$ cat config.mk
export PLATFORM = asap7
export DESIGN_NAME = uart_tx_queue_flat
export DESIGN_NICKNAME = d
export VERILOG_FILES = /design/src/rtl/uart_tx_queue_if.sv /design/src/rtl/uart_tx_queue.sv /design/src/flat_wrapper.sv
export SDC_FILE = /design/constraint.sdc
export NUM_CORES = 1
export LEC_CHECK = 0
export ABC_AREA = 1
export BUFFER_PORTS_ARGS = -buffer_cell BUFx2_ASAP7_75t_R
export CAP_MARGIN = 5
export CORE_UTILIZATION = 45
export CORNER = BC
export DETAILED_ROUTE_END_ITERATION = 6
export HOLD_SLACK_MARGIN = 2.0
export PLACE_DENSITY_LB_ADDON = 0.2
export SETUP_SLACK_MARGIN = 15.0
export SLEW_MARGIN = 25
export SYNTH_ARGS = -nofsm -noshare
export SYNTH_HDL_FRONTEND = slang
export SYNTH_SLANG_ARGS = --single-unit
$ cat constraint.sdc
# times in ps, capacitances in fF
create_clock -name clock -period 390 [get_ports clock]
set_input_delay 117 -clock clock [delete_from_list [all_inputs] [get_ports clock]]
set_output_delay 117 -clock clock [all_outputs]
set_load 0.5 [all_outputs]
$ cat src/rtl/uart_tx_queue_if.sv
// Bundles the producer handshake and the simple_uart launch signals of uart_tx_queue.
// Producer side is valid/ready: a byte moves on a rising edge where in_valid && in_ready.
interface uart_tx_queue_if;
    logic       in_valid;
    logic [7:0] in_byte;
    logic       in_ready;
    logic       uart_transmit;
    logic [7:0] uart_tx_byte;
    logic       uart_is_transmitting;

    modport slave (
        input  in_valid,
        input  in_byte,
        output in_ready,
        output uart_transmit,
        output uart_tx_byte,
        input  uart_is_transmitting
    );

    modport master (
        output in_valid,
        output in_byte,
        input  in_ready,
        input  uart_transmit,
        input  uart_tx_byte,
        output uart_is_transmitting
    );
endinterface

$ cat src/rtl/uart_tx_queue.sv
// Byte FIFO plus launch sequencer for simple_uart: one transmit pulse per byte,
// and the head is popped only once the UART reports that the frame has started.
module uart_tx_queue #(
    parameter int ADDR_WIDTH    = 4,
    parameter int START_TIMEOUT = 16,
    parameter int GAP_CYCLES    = 0
) (
    input  logic                  clock,
    input  logic                  reset,
    uart_tx_queue_if.slave        bus,
    input  logic                  overflow_clear,
    output logic [ADDR_WIDTH:0]   fill_count,
    output logic                  overflow,
    output logic                  start_error,
    output logic [2:0]            dbg_state
);
    localparam int DEPTH = 2 ** ADDR_WIDTH;
    localparam int TW    = $clog2(START_TIMEOUT + 1);
    localparam int GW    = $clog2(GAP_CYCLES + 2);

    typedef enum logic [2:0] {
        S_IDLE       = 3'd0,
        S_LAUNCH     = 3'd1,
        S_WAIT_START = 3'd2,
        S_WAIT_DONE  = 3'd3,
        S_GAP        = 3'd4
    } state_t;

    state_t                state_q;
    logic [7:0]            mem_q [DEPTH];
    logic [ADDR_WIDTH-1:0] wr_ptr_q, wr_ptr_d;
    logic [ADDR_WIDTH-1:0] rd_ptr_q, rd_ptr_d;
    logic [ADDR_WIDTH:0]   fill_q, fill_d;
    logic                  overflow_q, overflow_d;
    logic                  start_error_q;
    logic                  transmit_q;
    logic [7:0]            tx_byte_q;
    logic [TW-1:0]         timer_q;
    logic [GW-1:0]         gap_q;

    logic full;
    logic push;
    logic pop;

    // Fullness comes from the registered count, so a same-cycle pop never frees a slot.
    assign full = (fill_q == (ADDR_WIDTH+1)'(DEPTH));
    assign push = bus.in_valid && !full;
    assign pop  = (state_q == S_WAIT_START) && bus.uart_is_transmitting;

    always_comb begin
        wr_ptr_d   = wr_ptr_q;
        rd_ptr_d   = rd_ptr_q;
        fill_d     = fill_q;
        overflow_d = overflow_q;
        if (push) wr_ptr_d = wr_ptr_q + 1'b1;
        if (pop)  rd_ptr_d = rd_ptr_q + 1'b1;
        case ({push, pop})
            2'b10:   fill_d = fill_q + 1'b1;
            2'b01:   fill_d = fill_q - 1'b1;
            default: fill_d = fill_q;
        endcase
        if (bus.in_valid && full) overflow_d = 1'b1;
        else if (overflow_clear)  overflow_d = 1'b0;
    end

    always_ff @(posedge clock) begin
        if (reset) begin
            wr_ptr_q   <= '0;
            rd_ptr_q   <= '0;
            fill_q     <= '0;
            overflow_q <= 1'b0;
        end else begin
            wr_ptr_q   <= wr_ptr_d;
            rd_ptr_q   <= rd_ptr_d;
            fill_q     <= fill_d;
            overflow_q <= overflow_d;
        end
    end

    always_ff @(posedge clock) begin
        if (push) mem_q[wr_ptr_q] <= bus.in_byte;
    end

    always_ff @(posedge clock) begin
        if (reset) begin
            state_q       <= S_IDLE;
            transmit_q    <= 1'b0;
            tx_byte_q     <= 8'h00;
            timer_q       <= '0;
            gap_q         <= '0;
            start_error_q <= 1'b0;
        end else begin
            transmit_q <= 1'b0;
            case (state_q)
                S_IDLE: begin
                    if (fill_q != '0 && !bus.uart_is_transmitting) begin
                        tx_byte_q <= mem_q[rd_ptr_q];
                        state_q   <= S_LAUNCH;
                    end
                end
                S_LAUNCH: begin
                    transmit_q <= 1'b1;
                    timer_q    <= '0;
                    state_q    <= S_WAIT_START;
                end
                S_WAIT_START: begin
                    // A timeout leaves the head in place so the same byte is relaunched.
                    if (bus.uart_is_transmitting) begin
                        state_q <= S_WAIT_DONE;
                    end else if (timer_q == TW'(START_TIMEOUT - 1)) begin
                        start_error_q <= 1'b1;
                        state_q       <= S_IDLE;
                    end else begin
                        timer_q <= timer_q + 1'b1;
                    end
                end
                S_WAIT_DONE: begin
                    if (!bus.uart_is_transmitting) begin
                        gap_q   <= '0;
                        state_q <= (GAP_CYCLES > 0) ? S_GAP : S_IDLE;
                    end
                end
                S_GAP: begin
                    if (gap_q == GW'(GAP_CYCLES - 1)) state_q <= S_IDLE;
                    else                              gap_q   <= gap_q + 1'b1;
                end
                default: state_q <= S_IDLE;
            endcase
        end
    end

    assign bus.in_ready      = !full;
    assign bus.uart_transmit = transmit_q;
    assign bus.uart_tx_byte  = tx_byte_q;
    assign fill_count        = fill_q;
    assign overflow          = overflow_q;
    assign start_error       = start_error_q;
    assign dbg_state         = state_q;
endmodule
$ cat src/flat_wrapper.sv
// flat-port wrapper written by rule: the top's interface ports become plain ports
module uart_tx_queue_flat 
#(
    parameter int ADDR_WIDTH    = 4,
    parameter int START_TIMEOUT = 16,
    parameter int GAP_CYCLES    = 0
)
  (clock, reset, overflow_clear, fill_count, overflow, start_error, dbg_state, bus_in_valid, bus_in_byte, bus_in_ready, bus_uart_transmit, bus_uart_tx_byte, bus_uart_is_transmitting);
  uart_tx_queue_if bus_i ();
  input  logic clock;
  input  logic reset;
  input  logic overflow_clear;
  output logic [ADDR_WIDTH:0] fill_count;
  output logic overflow;
  output logic start_error;
  output logic [2:0] dbg_state;
  input wire logic [$bits(bus_i.in_valid)-1:0] bus_in_valid;
  input wire logic [$bits(bus_i.in_byte)-1:0] bus_in_byte;
  output wire logic [$bits(bus_i.in_ready)-1:0] bus_in_ready;
  output wire logic [$bits(bus_i.uart_transmit)-1:0] bus_uart_transmit;
  output wire logic [$bits(bus_i.uart_tx_byte)-1:0] bus_uart_tx_byte;
  input wire logic [$bits(bus_i.uart_is_transmitting)-1:0] bus_uart_is_transmitting;
  assign bus_i.in_valid = bus_in_valid;
  assign bus_i.in_byte = bus_in_byte;
  assign bus_in_ready = bus_i.in_ready;
  assign bus_uart_transmit = bus_i.uart_transmit;
  assign bus_uart_tx_byte = bus_i.uart_tx_byte;
  assign bus_i.uart_is_transmitting = bus_uart_is_transmitting;
  uart_tx_queue #(.ADDR_WIDTH(ADDR_WIDTH), .START_TIMEOUT(START_TIMEOUT), .GAP_CYCLES(GAP_CYCLES)) u_core (.clock(clock), .reset(reset), .bus(bus_i), .overflow_clear(overflow_clear), .fill_count(fill_count), .overflow(overflow), .start_error(start_error), .dbg_state(dbg_state));
endmodule
==> results of run 1 <==
## metal layers
layer | part of all wire | vias to the layer above | track usage
M3 | 0.47 | 218 | 0.152
M7 | 0 | - | 0
M1 | - | 2938 | -
M4 | 0.049 | 32 | 0.0166
M6 | 0 | 0 | 0
M2 | 0.46 | 4106 | 0.208
M5 | 0.016 | 0 | 0.0166
## cell type report
type	instances	share of cell area
Timing Repair Buffer	42	0.0258
Tie cell	1	0.000344
Clock buffer	25	0.0414
Inverter	99	0.0348
Clock inverter	7	0.00539
Multi-Input combinational cell	601	0.500
Sequential cell	159	0.365
Tap cell	120	0.0275
## registers in the layout, indices dropped and copies added, names as in the netlist
| name | flops |
|---|---|
| u_core.mem_q | 128 |
| u_core.bus.uart_tx_byte | 8 |
| u_core.fill_count | 5 |
| u_core.timer_q | 5 |
| u_core.rd_ptr_q | 4 |
| u_core.wr_ptr_q | 4 |
| u_core.dbg_state | 2 |
| u_core.bus.uart_transmit | 1 |
| u_core.overflow | 1 |
| u_core.start_error | 1 |
## worst max-delay path: cells and delay by family, from the launching register on
| family | cells | cell delay, ps |
|---|---|---|
| simple gates | 3 | 50 |
| buf+inv | 2 | 21 |
| flops | 1 | 50 |
## cells by family (layout without fill, tap and decap cells)
group	Yosys count	after routing	share of synthesized area
AOI/OAI and AO/OA	308	308	0.280
and+or+nand+nor	287	287	0.239
DFF	159	159	0.385
buffers and inverters	155	173	0.0876
xor gates and xnor gates	4	4	0.00556
adders and majority gates	2	2	0.00339
other	1	1	0.000363
## cells in the final DEF, fill, tap and decap left out, drive strengths merged
cell type and instances:
DFFHQN 159, TIELO 1, NOR2 69, FA 2
NOR3 2, OR2 6, NAND2 166, BUF 67
XOR2 3, AOI211 2, AND3 6, OA211 1
AND2 12, XNOR2 1, INV 106, OAI21 64
AO21 12, AOI21 92, AND4 1, NAND3 25
OA21 137
## worst paths after layout
kind                              from              endpoint  slack (ps)  depth (start not counted)
setup reg to reg   u_core.dbg_state[1]  u_core.fill_count[3]          88                         11
hold reg to reg    u_core.mem_q[14][2]   u_core.mem_q[14][2]          45                          2
setup / recovery  u_core.fill_count[2]          bus_in_ready          86                          5
hold / removal     u_core.mem_q[14][2]   u_core.mem_q[14][2]          45                          2
## power groups by stage
stage                     sequential, W  combinational [W]  clock [W]
after floorplan                0.000893           0.000517          0
after global placement         0.000908           0.000572          0
after detailed placement       0.000907           0.000574          0
after CTS                      0.000887           0.000576   0.000654
after global routing           0.000892           0.000602   0.000673
final                          0.000886           0.000572   0.000650
## per-stage QoR
step / power, W / cell area, um2 / hold slack [ps] / util
CTS: 0.00212 / 127 / 45.0 / 0.481
detailed placement: 0.00148 / 121 / 44.5 / 0.459
finish: 0.00211 / 127 / 45.1 / 0.481
floorplan: 0.00141 / 121 / 43.3 / -
global route: 0.00217 / 127 / 46.2 / 0.481
global placement: 0.00148 / 121 / 44.1 / 0.459
==> results.yml, run 1 <==
clocking:
  cts_tree: "done"
  postCtsSetupBuffers: 0
  cts_buffers: 17
  clock_latency_ps: 64
  path_clk_slew_ps: 13
  htreeDepth: 4
  cts.repair.resized: 0
  clockRootBuffer: "BUFx4"
  cts_hold_buf: 0
  max-clock-path-buffers: 2
  cts_sinks: 159
setup_path:
  crit_type: "register to output pin"
  required_ps: 273
  end_kind: "output pin"
  critPathSlowestCell: "DFFHQNx1"
  crit_chain: "NAND2x2, NOR2x2, AND2x2, INVx1, BUFx2"
  cp_max_fo: 4
  start_kind: "register"
  critPathMaxStageDelay_ps: 50
  arrival_ps: 187
floorplanning:
  io_pins: 33
  core.rowCount: 60
  fp.dieArea_um2: 337
  initial_core_util: 0.456
  die_h_um: 18.4
  die_w_um: 18.4
  core-area_um2: 264
power:
  clock_power_share: 0.308
  p_int_w: 0.00144
  p_sw_w: 0.000667
  combinationalPowerShare: 0.271
  power_leakage_nw: 84.1
  p_seq_frac: 0.420
  switching_share: 0.316
  ir_drop_mv: 6.80
  powerDensity_nw_per_um2: 16600
synthesis:
  synth.avg_cell_area_um2: 0.132
  syn_nets: 931
  synth.most_common_cell: "NAND2x1"
  synth.area.top_cells: "DFFHQNx1 38%, NAND2x1 12%, OA21x2 12%"
  synth_common_cells: "165 x NAND2x1, 159 x DFFHQNx1, 137 x OA21x2, 96 x INVx1, 92 x AOI21x1"
  yosysWarnings: 1
  ys_seq_elements: 159
  yosys.area.top_type: "DFFHQNx1"
  yosysUniqueCellTypes: 31
  async_flop_share: 0
  synth_ff_type: "DFFHQNx1"
  syn-cell-area_um2: 121
  synth_top_area_share: 0.385
  synthCells: 916
  seq_area_frac_synth: 0.385
detailed_routing:
  drc: 0
  first_pass_iters: 3
  ant_nets: 0
  m3_length_um: 1030
  drt-m2-wl_um: 1010
  wl_per_cell_um: 2.07
  first_iter_violations: 165
  vias: 7294
  route.m4.wl_um: 107
  vias_per_cell: 6.92
  drt_wl_total_um: 2180
sta:
  setup_viol: 0
  slew_headroom: 0.512
  fin_crit_sh: 0.780
  final_max_slew_viol_count: 0
  tns_ps: 0
  tightestPinTransition_ps: 156
  fin_crit_ps: 304
  rsz0062_at_grt: "no"
  fmax_ghz: 3.29
  layout_setup_ws_ps: 85.6
  fin_skew_ps: 5.49
  hold_viol: 0
place:
  place_inst: 1022
  routabilityCongestion: 0.554
  portBuffers: 31
  place_hpwl_um: 1460
  pre_cts_ws_ps: 36.6
global_route:
  overflow: 0
  grt_max_degree: 43
  grt_usage: 0.0804
  grt_pass1_wl_um: 3460
  grt_pass1_vias: 6492
outcome:
  status: "finished, final reports clean"
worst_hold_path:
  hold_path_class: "register to register"
finish:
  nNetsFinal: 936
  drive_gt1_frac: 0.269
  syn_to_final_growth_pct: 5.48
  fill_cells: 1366
  seqCellArea_um2: 46.4
  multi_input_area_um2: 63.6
  num_antenna_cells: 0
  stdcell_count: 1054
job:
  drv_cap: 0
Note: power is estimated with default switching activity, not from simulation.
==> run 2, diff against run 1 <==
Settings changed: ABC_AREA 1 to 0.
Clock period 390 ps to 270 ps, I/O delays scaled along.
==> run 2 against run 1 <==
Worst hold slack lost 17 ps. Critical path type unchanged. Clock-buffer cell count down 5. Power up 25%. Global-route usage is 0.17 points higher. Largest power group unchanged. Flip-flop and latch count stayed put. Clock skew about the same. Via count down 2.6%. Sequential share of layout area grew 2.1 points.
==> results.yml, run 2 <==
clocking:
  max-clock-path-buffers: 2
  cts_sinks: 159
  clockRootBuffer: "BUFx4"
  clock_latency_ps: 64
  cts_hold_buf: 0
  path_clk_slew_ps: 16
  cts_buffers: 17
  cts_tree: "done"
  htreeDepth: 4
global_route:
  grt_pass1_wl_um: 3370
  grt_max_degree: 71
  use_m3: 0.165
  grt_usage: 0.0821
  overflow: 0
  grtUsagem2: 0.195
  grt-busiest-layer: "M2"
  grt_use_m4: 0.0177
  grt_pass1_vias: 6686
power:
  p_int_w: 0.00191
  powerDensity_nw_per_um2: 22000
  ir_drop_mv: 6.60
  p_seq_frac: 0.456
  clock_power_share: 0.343
  p_sw_w: 0.000731
  combinationalPowerShare: 0.201
  power_leakage_nw: 79.7
  switching_share: 0.277
synthesis:
  async_flop_share: 0
  synthCells: 852
  yosys.area.top_type: "DFFHQNx1"
  ys_seq_elements: 159
  synth_common_cells: "159 x DFFHQNx1, 128 x NAND2x1, 95 x INVx1, 85 x NOR2x1, 67 x OA211x2"
  synth_top_area_share: 0.419
  synth.avg_cell_area_um2: 0.130
  seq_area_frac_synth: 0.419
  synth.area.top_cells: "DFFHQNx1 42%, NAND2x1 10%, OA211x2 7.1%"
  yosysUniqueCellTypes: 35
  syn_nets: 867
  yosysWarnings: 1
  synth_ff_type: "DFFHQNx1"
  syn-cell-area_um2: 111
  synth.most_common_cell: "DFFHQNx1"
finish:
  final_cell_mix: "158 x DFFHQNx1, 127 x NAND2x1, 94 x INVx1"
  top_register: "u_core.mem_q"
  final_core_util: 0.500
  final_common_cell: "DFFHQNx1"
  largest_register_ffs: 128
  final_cell_area_um2: 120
  drive_gt1_frac: 0.338
  num_antenna_cells: 0
  stdcell_count: 989
  syn_to_final_growth_pct: 8.62
  nNetsFinal: 877
detailed_routing:
  m3_length_um: 1020
  first_pass_iters: 4
  drt_wl_total_um: 2090
  first_iter_violations: 213
  drt-m2-wl_um: 897
  vias_per_cell: 7.19
  vias: 7107
  ant_nets: 0
  wl_per_cell_um: 2.11
  drc: 0
  route.m4.wl_um: 133
setup_path:
  critPathSlowestCell: "DFFHQNx1"
  critPathMaxStageDelay_ps: 40
  start_kind: "register"
  cp_max_fo: 2
  required_ps: 189
  crit_type: "register to output pin"
  critPathLaunch: "u_core.fill_count[0]"
  crit_family: "flip-flops"
  arrival_ps: 167
  timing.rr.start: "u_core.fill_count[1]"
  crit_chain: "AND4x2, BUFx6f, NAND2x2, BUFx3"
  end_kind: "output pin"
  critPathBufInv: 2
sta:
  fmax_ghz: 4.02
  holdWs_ps: 28.0
  fin_crit_sh: 0.920
  tightestPinTransition_ps: 99.5
  tns_ps: 0
  hold_viol: 0
  setup_viol: 0
  slew_headroom: 0.689
  rsz0062_at_grt: "no"
  fin_crit_ps: 248
  fin_skew_ps: 5.44
  final_max_slew_viol_count: 0
place:
  dpl_cell_area_um2: 113
  portBuffers: 31
  routabilityCongestion: 0.540
  place_inst: 953
  place_hpwl_um: 1390
floorplanning:
  fp.dieArea_um2: 312
  core.rowCount: 57
  initial_core_util: 0.460
  die_w_um: 17.7
  die_h_um: 17.7
  io_pins: 33
  core-area_um2: 240
job:
  drv_cap: 0
worst_hold_path:
  hold_path_class: "input port to register"
  hold_start: "reset"
outcome:
  status: "finished, final reports clean"
==> run 2: power by group through the flow <==
stage	combinational, W	sequential (W)	clock [W]
finish	0.000530	0.00120	0.000905
global placement	0.000513	0.00123	0
detailed placement	0.000517	0.00123	0
CTS	0.000530	0.00120	0.000912
global route	0.000555	0.00121	0.000939
floorplan	0.000465	0.00122	0
==> run 2: through the flow <==
step                total power [W]  setup WS (ps)
global route                0.00270           15.4
CTS                         0.00264           17.3
detailed placement          0.00175          -25.1
finish                      0.00264           21.5
global placement            0.00174          -21.3
floorplan                   0.00168          -5.41
==> run 2: area by class of cell <==
type	count	area [um2]
Clock inverter	12	2.19
Clock buffer	20	4.36
Sequential cell	159	46.4
Inverter	96	4.36
Tap cell	114	3.32
Tie cell	1	0.0437
Timing Repair Buffer	61	6.36
Fill cell	1179	120
Multi-Input combinational cell	526	53.1
==> run 2: worst paths after layout <==
kind	end	slack (ps)	depth (start not counted)
setup / recovery	bus_in_ready	22	4
hold / removal	u_core.timer_q[1]	28	2
setup reg to reg	u_core.fill_count[3]	29	10
hold reg to reg	u_core.mem_q[13][1]	45	2
==> run 2: what timing repair did <==
item | CTS | global route
setup endpoints to repair | 1 | 1
resized for setup | 2 | 2
setup buffers | 4 | 0
endpoints found under the hold margin | 0 | 0
pin swaps | 1 | 1
==> run 2: routing by layer <==
metal | share of wire | vias to the layer above
M1 | - | 2860
M2 | 0.43 | 3934
M3 | 0.49 | 278
M4 | 0.064 | 35
M5 | 0.017 | 0
M6 | 0 | 0
M7 | 0 | -
==> run 2: cell families after synthesis <==
kind of cell,Yosys count,share of synthesized area
flops,159,0.419
buf+inv,166,0.101
fa+ha+maj,2,0.00369
compound gates,242,0.233
xor+xnor,8,0.0116
simple gates,274,0.230
other cells,1,0.000396
==> run 2: worst register-to-register path, stage by stage (launching register included) <==
cell,delay (ps)
DFFHQNx1,40
AND4x2,18
AO21x2,19
AND2x4,16
FAx1,20
INVx1,17
FAx1,24
AND4x1,25
AO22x1,19
XNOR2x2,21
AND2x2,14
==> run 3, diff against run 2 <==
Settings changed: CTS_BUF_LIST set to BUFx16f_ASAP7_75t_R.
==> run 3 against run 2 <==
First-iteration DRC count decreased by 14%. Non-clock buffer count decreased by 3. Critical endpoint unchanged. Power increased by 8.5%. Cell count decreased by 0.30%. Largest cell class unchanged. Combinational power decreased by 2%. Worst hold slack improved by 16 ps. Cell area increased by 1.2%.
==> results.yml, run 3 (synthesis results as in run 2) <==
global_route:
  grt_usage: 0.0819
  grt_max_degree: 71
  overflow: 0
  grt_pass1_wl_um: 3360
  grt_pass1_vias: 6647
place:
  dpl_cell_area_um2: 113
  routabilityCongestion: 0.540
  place_hpwl_um: 1390
  portBuffers: 31
worst_hold_path:
  hold_start: "reset"
  hold_path_class: "input port to register"
job:
  drv_cap: 0
power:
  ir_drop_mv: 9.23
  finalPower_w: 0.00286
  power_leakage_nw: 81.2
  powerDensity_nw_per_um2: 23600
detailed_routing:
  drt_wl_total_um: 2090
  vias: 7116
  first_iter_violations: 183
  vias_per_cell: 7.22
  m3_length_um: 1030
  wl_per_cell_um: 2.12
  drt-m2-wl_um: 904
  ant_nets: 0
  route.m4.wl_um: 124
  first_pass_iters: 3
  drc: 0
sta:
  hold_viol: 0
  fin_skew_ps: 6.82
  holdWs_ps: 44.5
  tightestPinTransition_ps: 112
  final_max_slew_viol_count: 0
  fmax_ghz: 4.04
  setup_viol: 0
  rsz0062_at_grt: "no"
  fin_crit_sh: 0.916
  fin_crit_ps: 247
  slew_headroom: 0.652
clocking:
  clockRootBuffer: "BUFx16f"
  path_clk_slew_ps: 13
  cts_tree: "done"
  max-clock-path-buffers: 2
  cts_sinks: 159
  cts_buffers: 17
  clock_latency_ps: 49
  htreeDepth: 4
floorplanning:
  die_h_um: 17.7
  core-area_um2: 240
  die_w_um: 17.7
  io_pins: 33
  core.rowCount: 57
  initial_core_util: 0.460
  fp.dieArea_um2: 312
setup_path:
  critPathBufInv: 2
  start_kind: "register"
  required_ps: 189
  end_kind: "output pin"
  crit_family: "flip-flops"
  critPathLaunch: "u_core.fill_count[3]"
  critPathMaxStageDelay_ps: 46
  timing.rr.start: "u_core.fill_count[2]"
  critPathSlowestCell: "DFFHQNx1"
  crit_type: "register to output pin"
  cp_max_fo: 5
  crit_chain: "AND4x2, BUFx3, NAND2x1, BUFx2"
  arrival_ps: 166
finish:
  final_cell_area_um2: 121
  syn_to_final_growth_pct: 9.89
  final_common_cell: "DFFHQNx1"
  num_antenna_cells: 0
  nNetsFinal: 874
  drive_gt1_frac: 0.335
  top_register: "u_core.mem_q"
  final_cell_mix: "158 x DFFHQNx1, 128 x NAND2x1, 94 x INVx1"
  final_core_util: 0.506
  largest_register_ffs: 128
outcome:
  status: "finished, final reports clean"
-- run 3: cell count changes in the layout (fill, tap and decap cells not counted), sizes merged --
cell / delta
INV: +1
BUF: -4
-- run 3: power breakdown --
group          total [W]  switching, W  leakage, nW  internal [W]
clock network    0.00113      0.000455         7.33      0.000680
registers        0.00121      0.000105         22.7       0.00110
logic           0.000521      0.000214         51.2      0.000306
total            0.00286      0.000775         81.2       0.00209
-- run 3: cell type report --
cell class / instances / area [um2]
Sequential cell: 159 / 46.4
Timing Repair Buffer: 58 / 6.02
Tie cell: 1 / 0.0437
Clock buffer: 19 / 6.09
Clock inverter: 13 / 2.25
Fill cell: 1177 / 119
Tap cell: 114 / 3.32
Inverter: 96 / 4.36
Multi-Input combinational cell: 526 / 53.0
-- run 3: path summary, 6_finish.rpt --
| check | end | slack, ps | cells past startpoint |
|---|---|---|---|
| setup / recovery | bus_in_ready | 23 | 4 |
| hold / removal | u_core.timer_q[1] | 45 | 2 |
| setup reg to reg | u_core.fill_count[3] | 23 | 10 |
| hold reg to reg | u_core.mem_q[13][1] | 45 | 2 |
-- run 3: metrics by stage --
step	std cells	TNS (ps)	setup slack, ps
after floorplan	852	-5.41	-5.41
after global placement	953	-21.3	-21.3
after detailed placement	953	-25.1	-25.1
after CTS	985	0	20.0
after global routing	986	0	15.2
final	986	0	22.6
-- run 3: metal layers --
layer / global-route usage / share of wire
M7: 0 / 0
M6: 0 / 0
M5: 0.0179 / 0.014
M4: 0.0208 / 0.059
M3: 0.164 / 0.49
M2: 0.196 / 0.43
-- run 3: what timing repair did --
item,CTS,global route
gates resized for setup,0,0
endpoints found under the setup margin,0,1
setup buffers,0,1
hold buffers,0,0
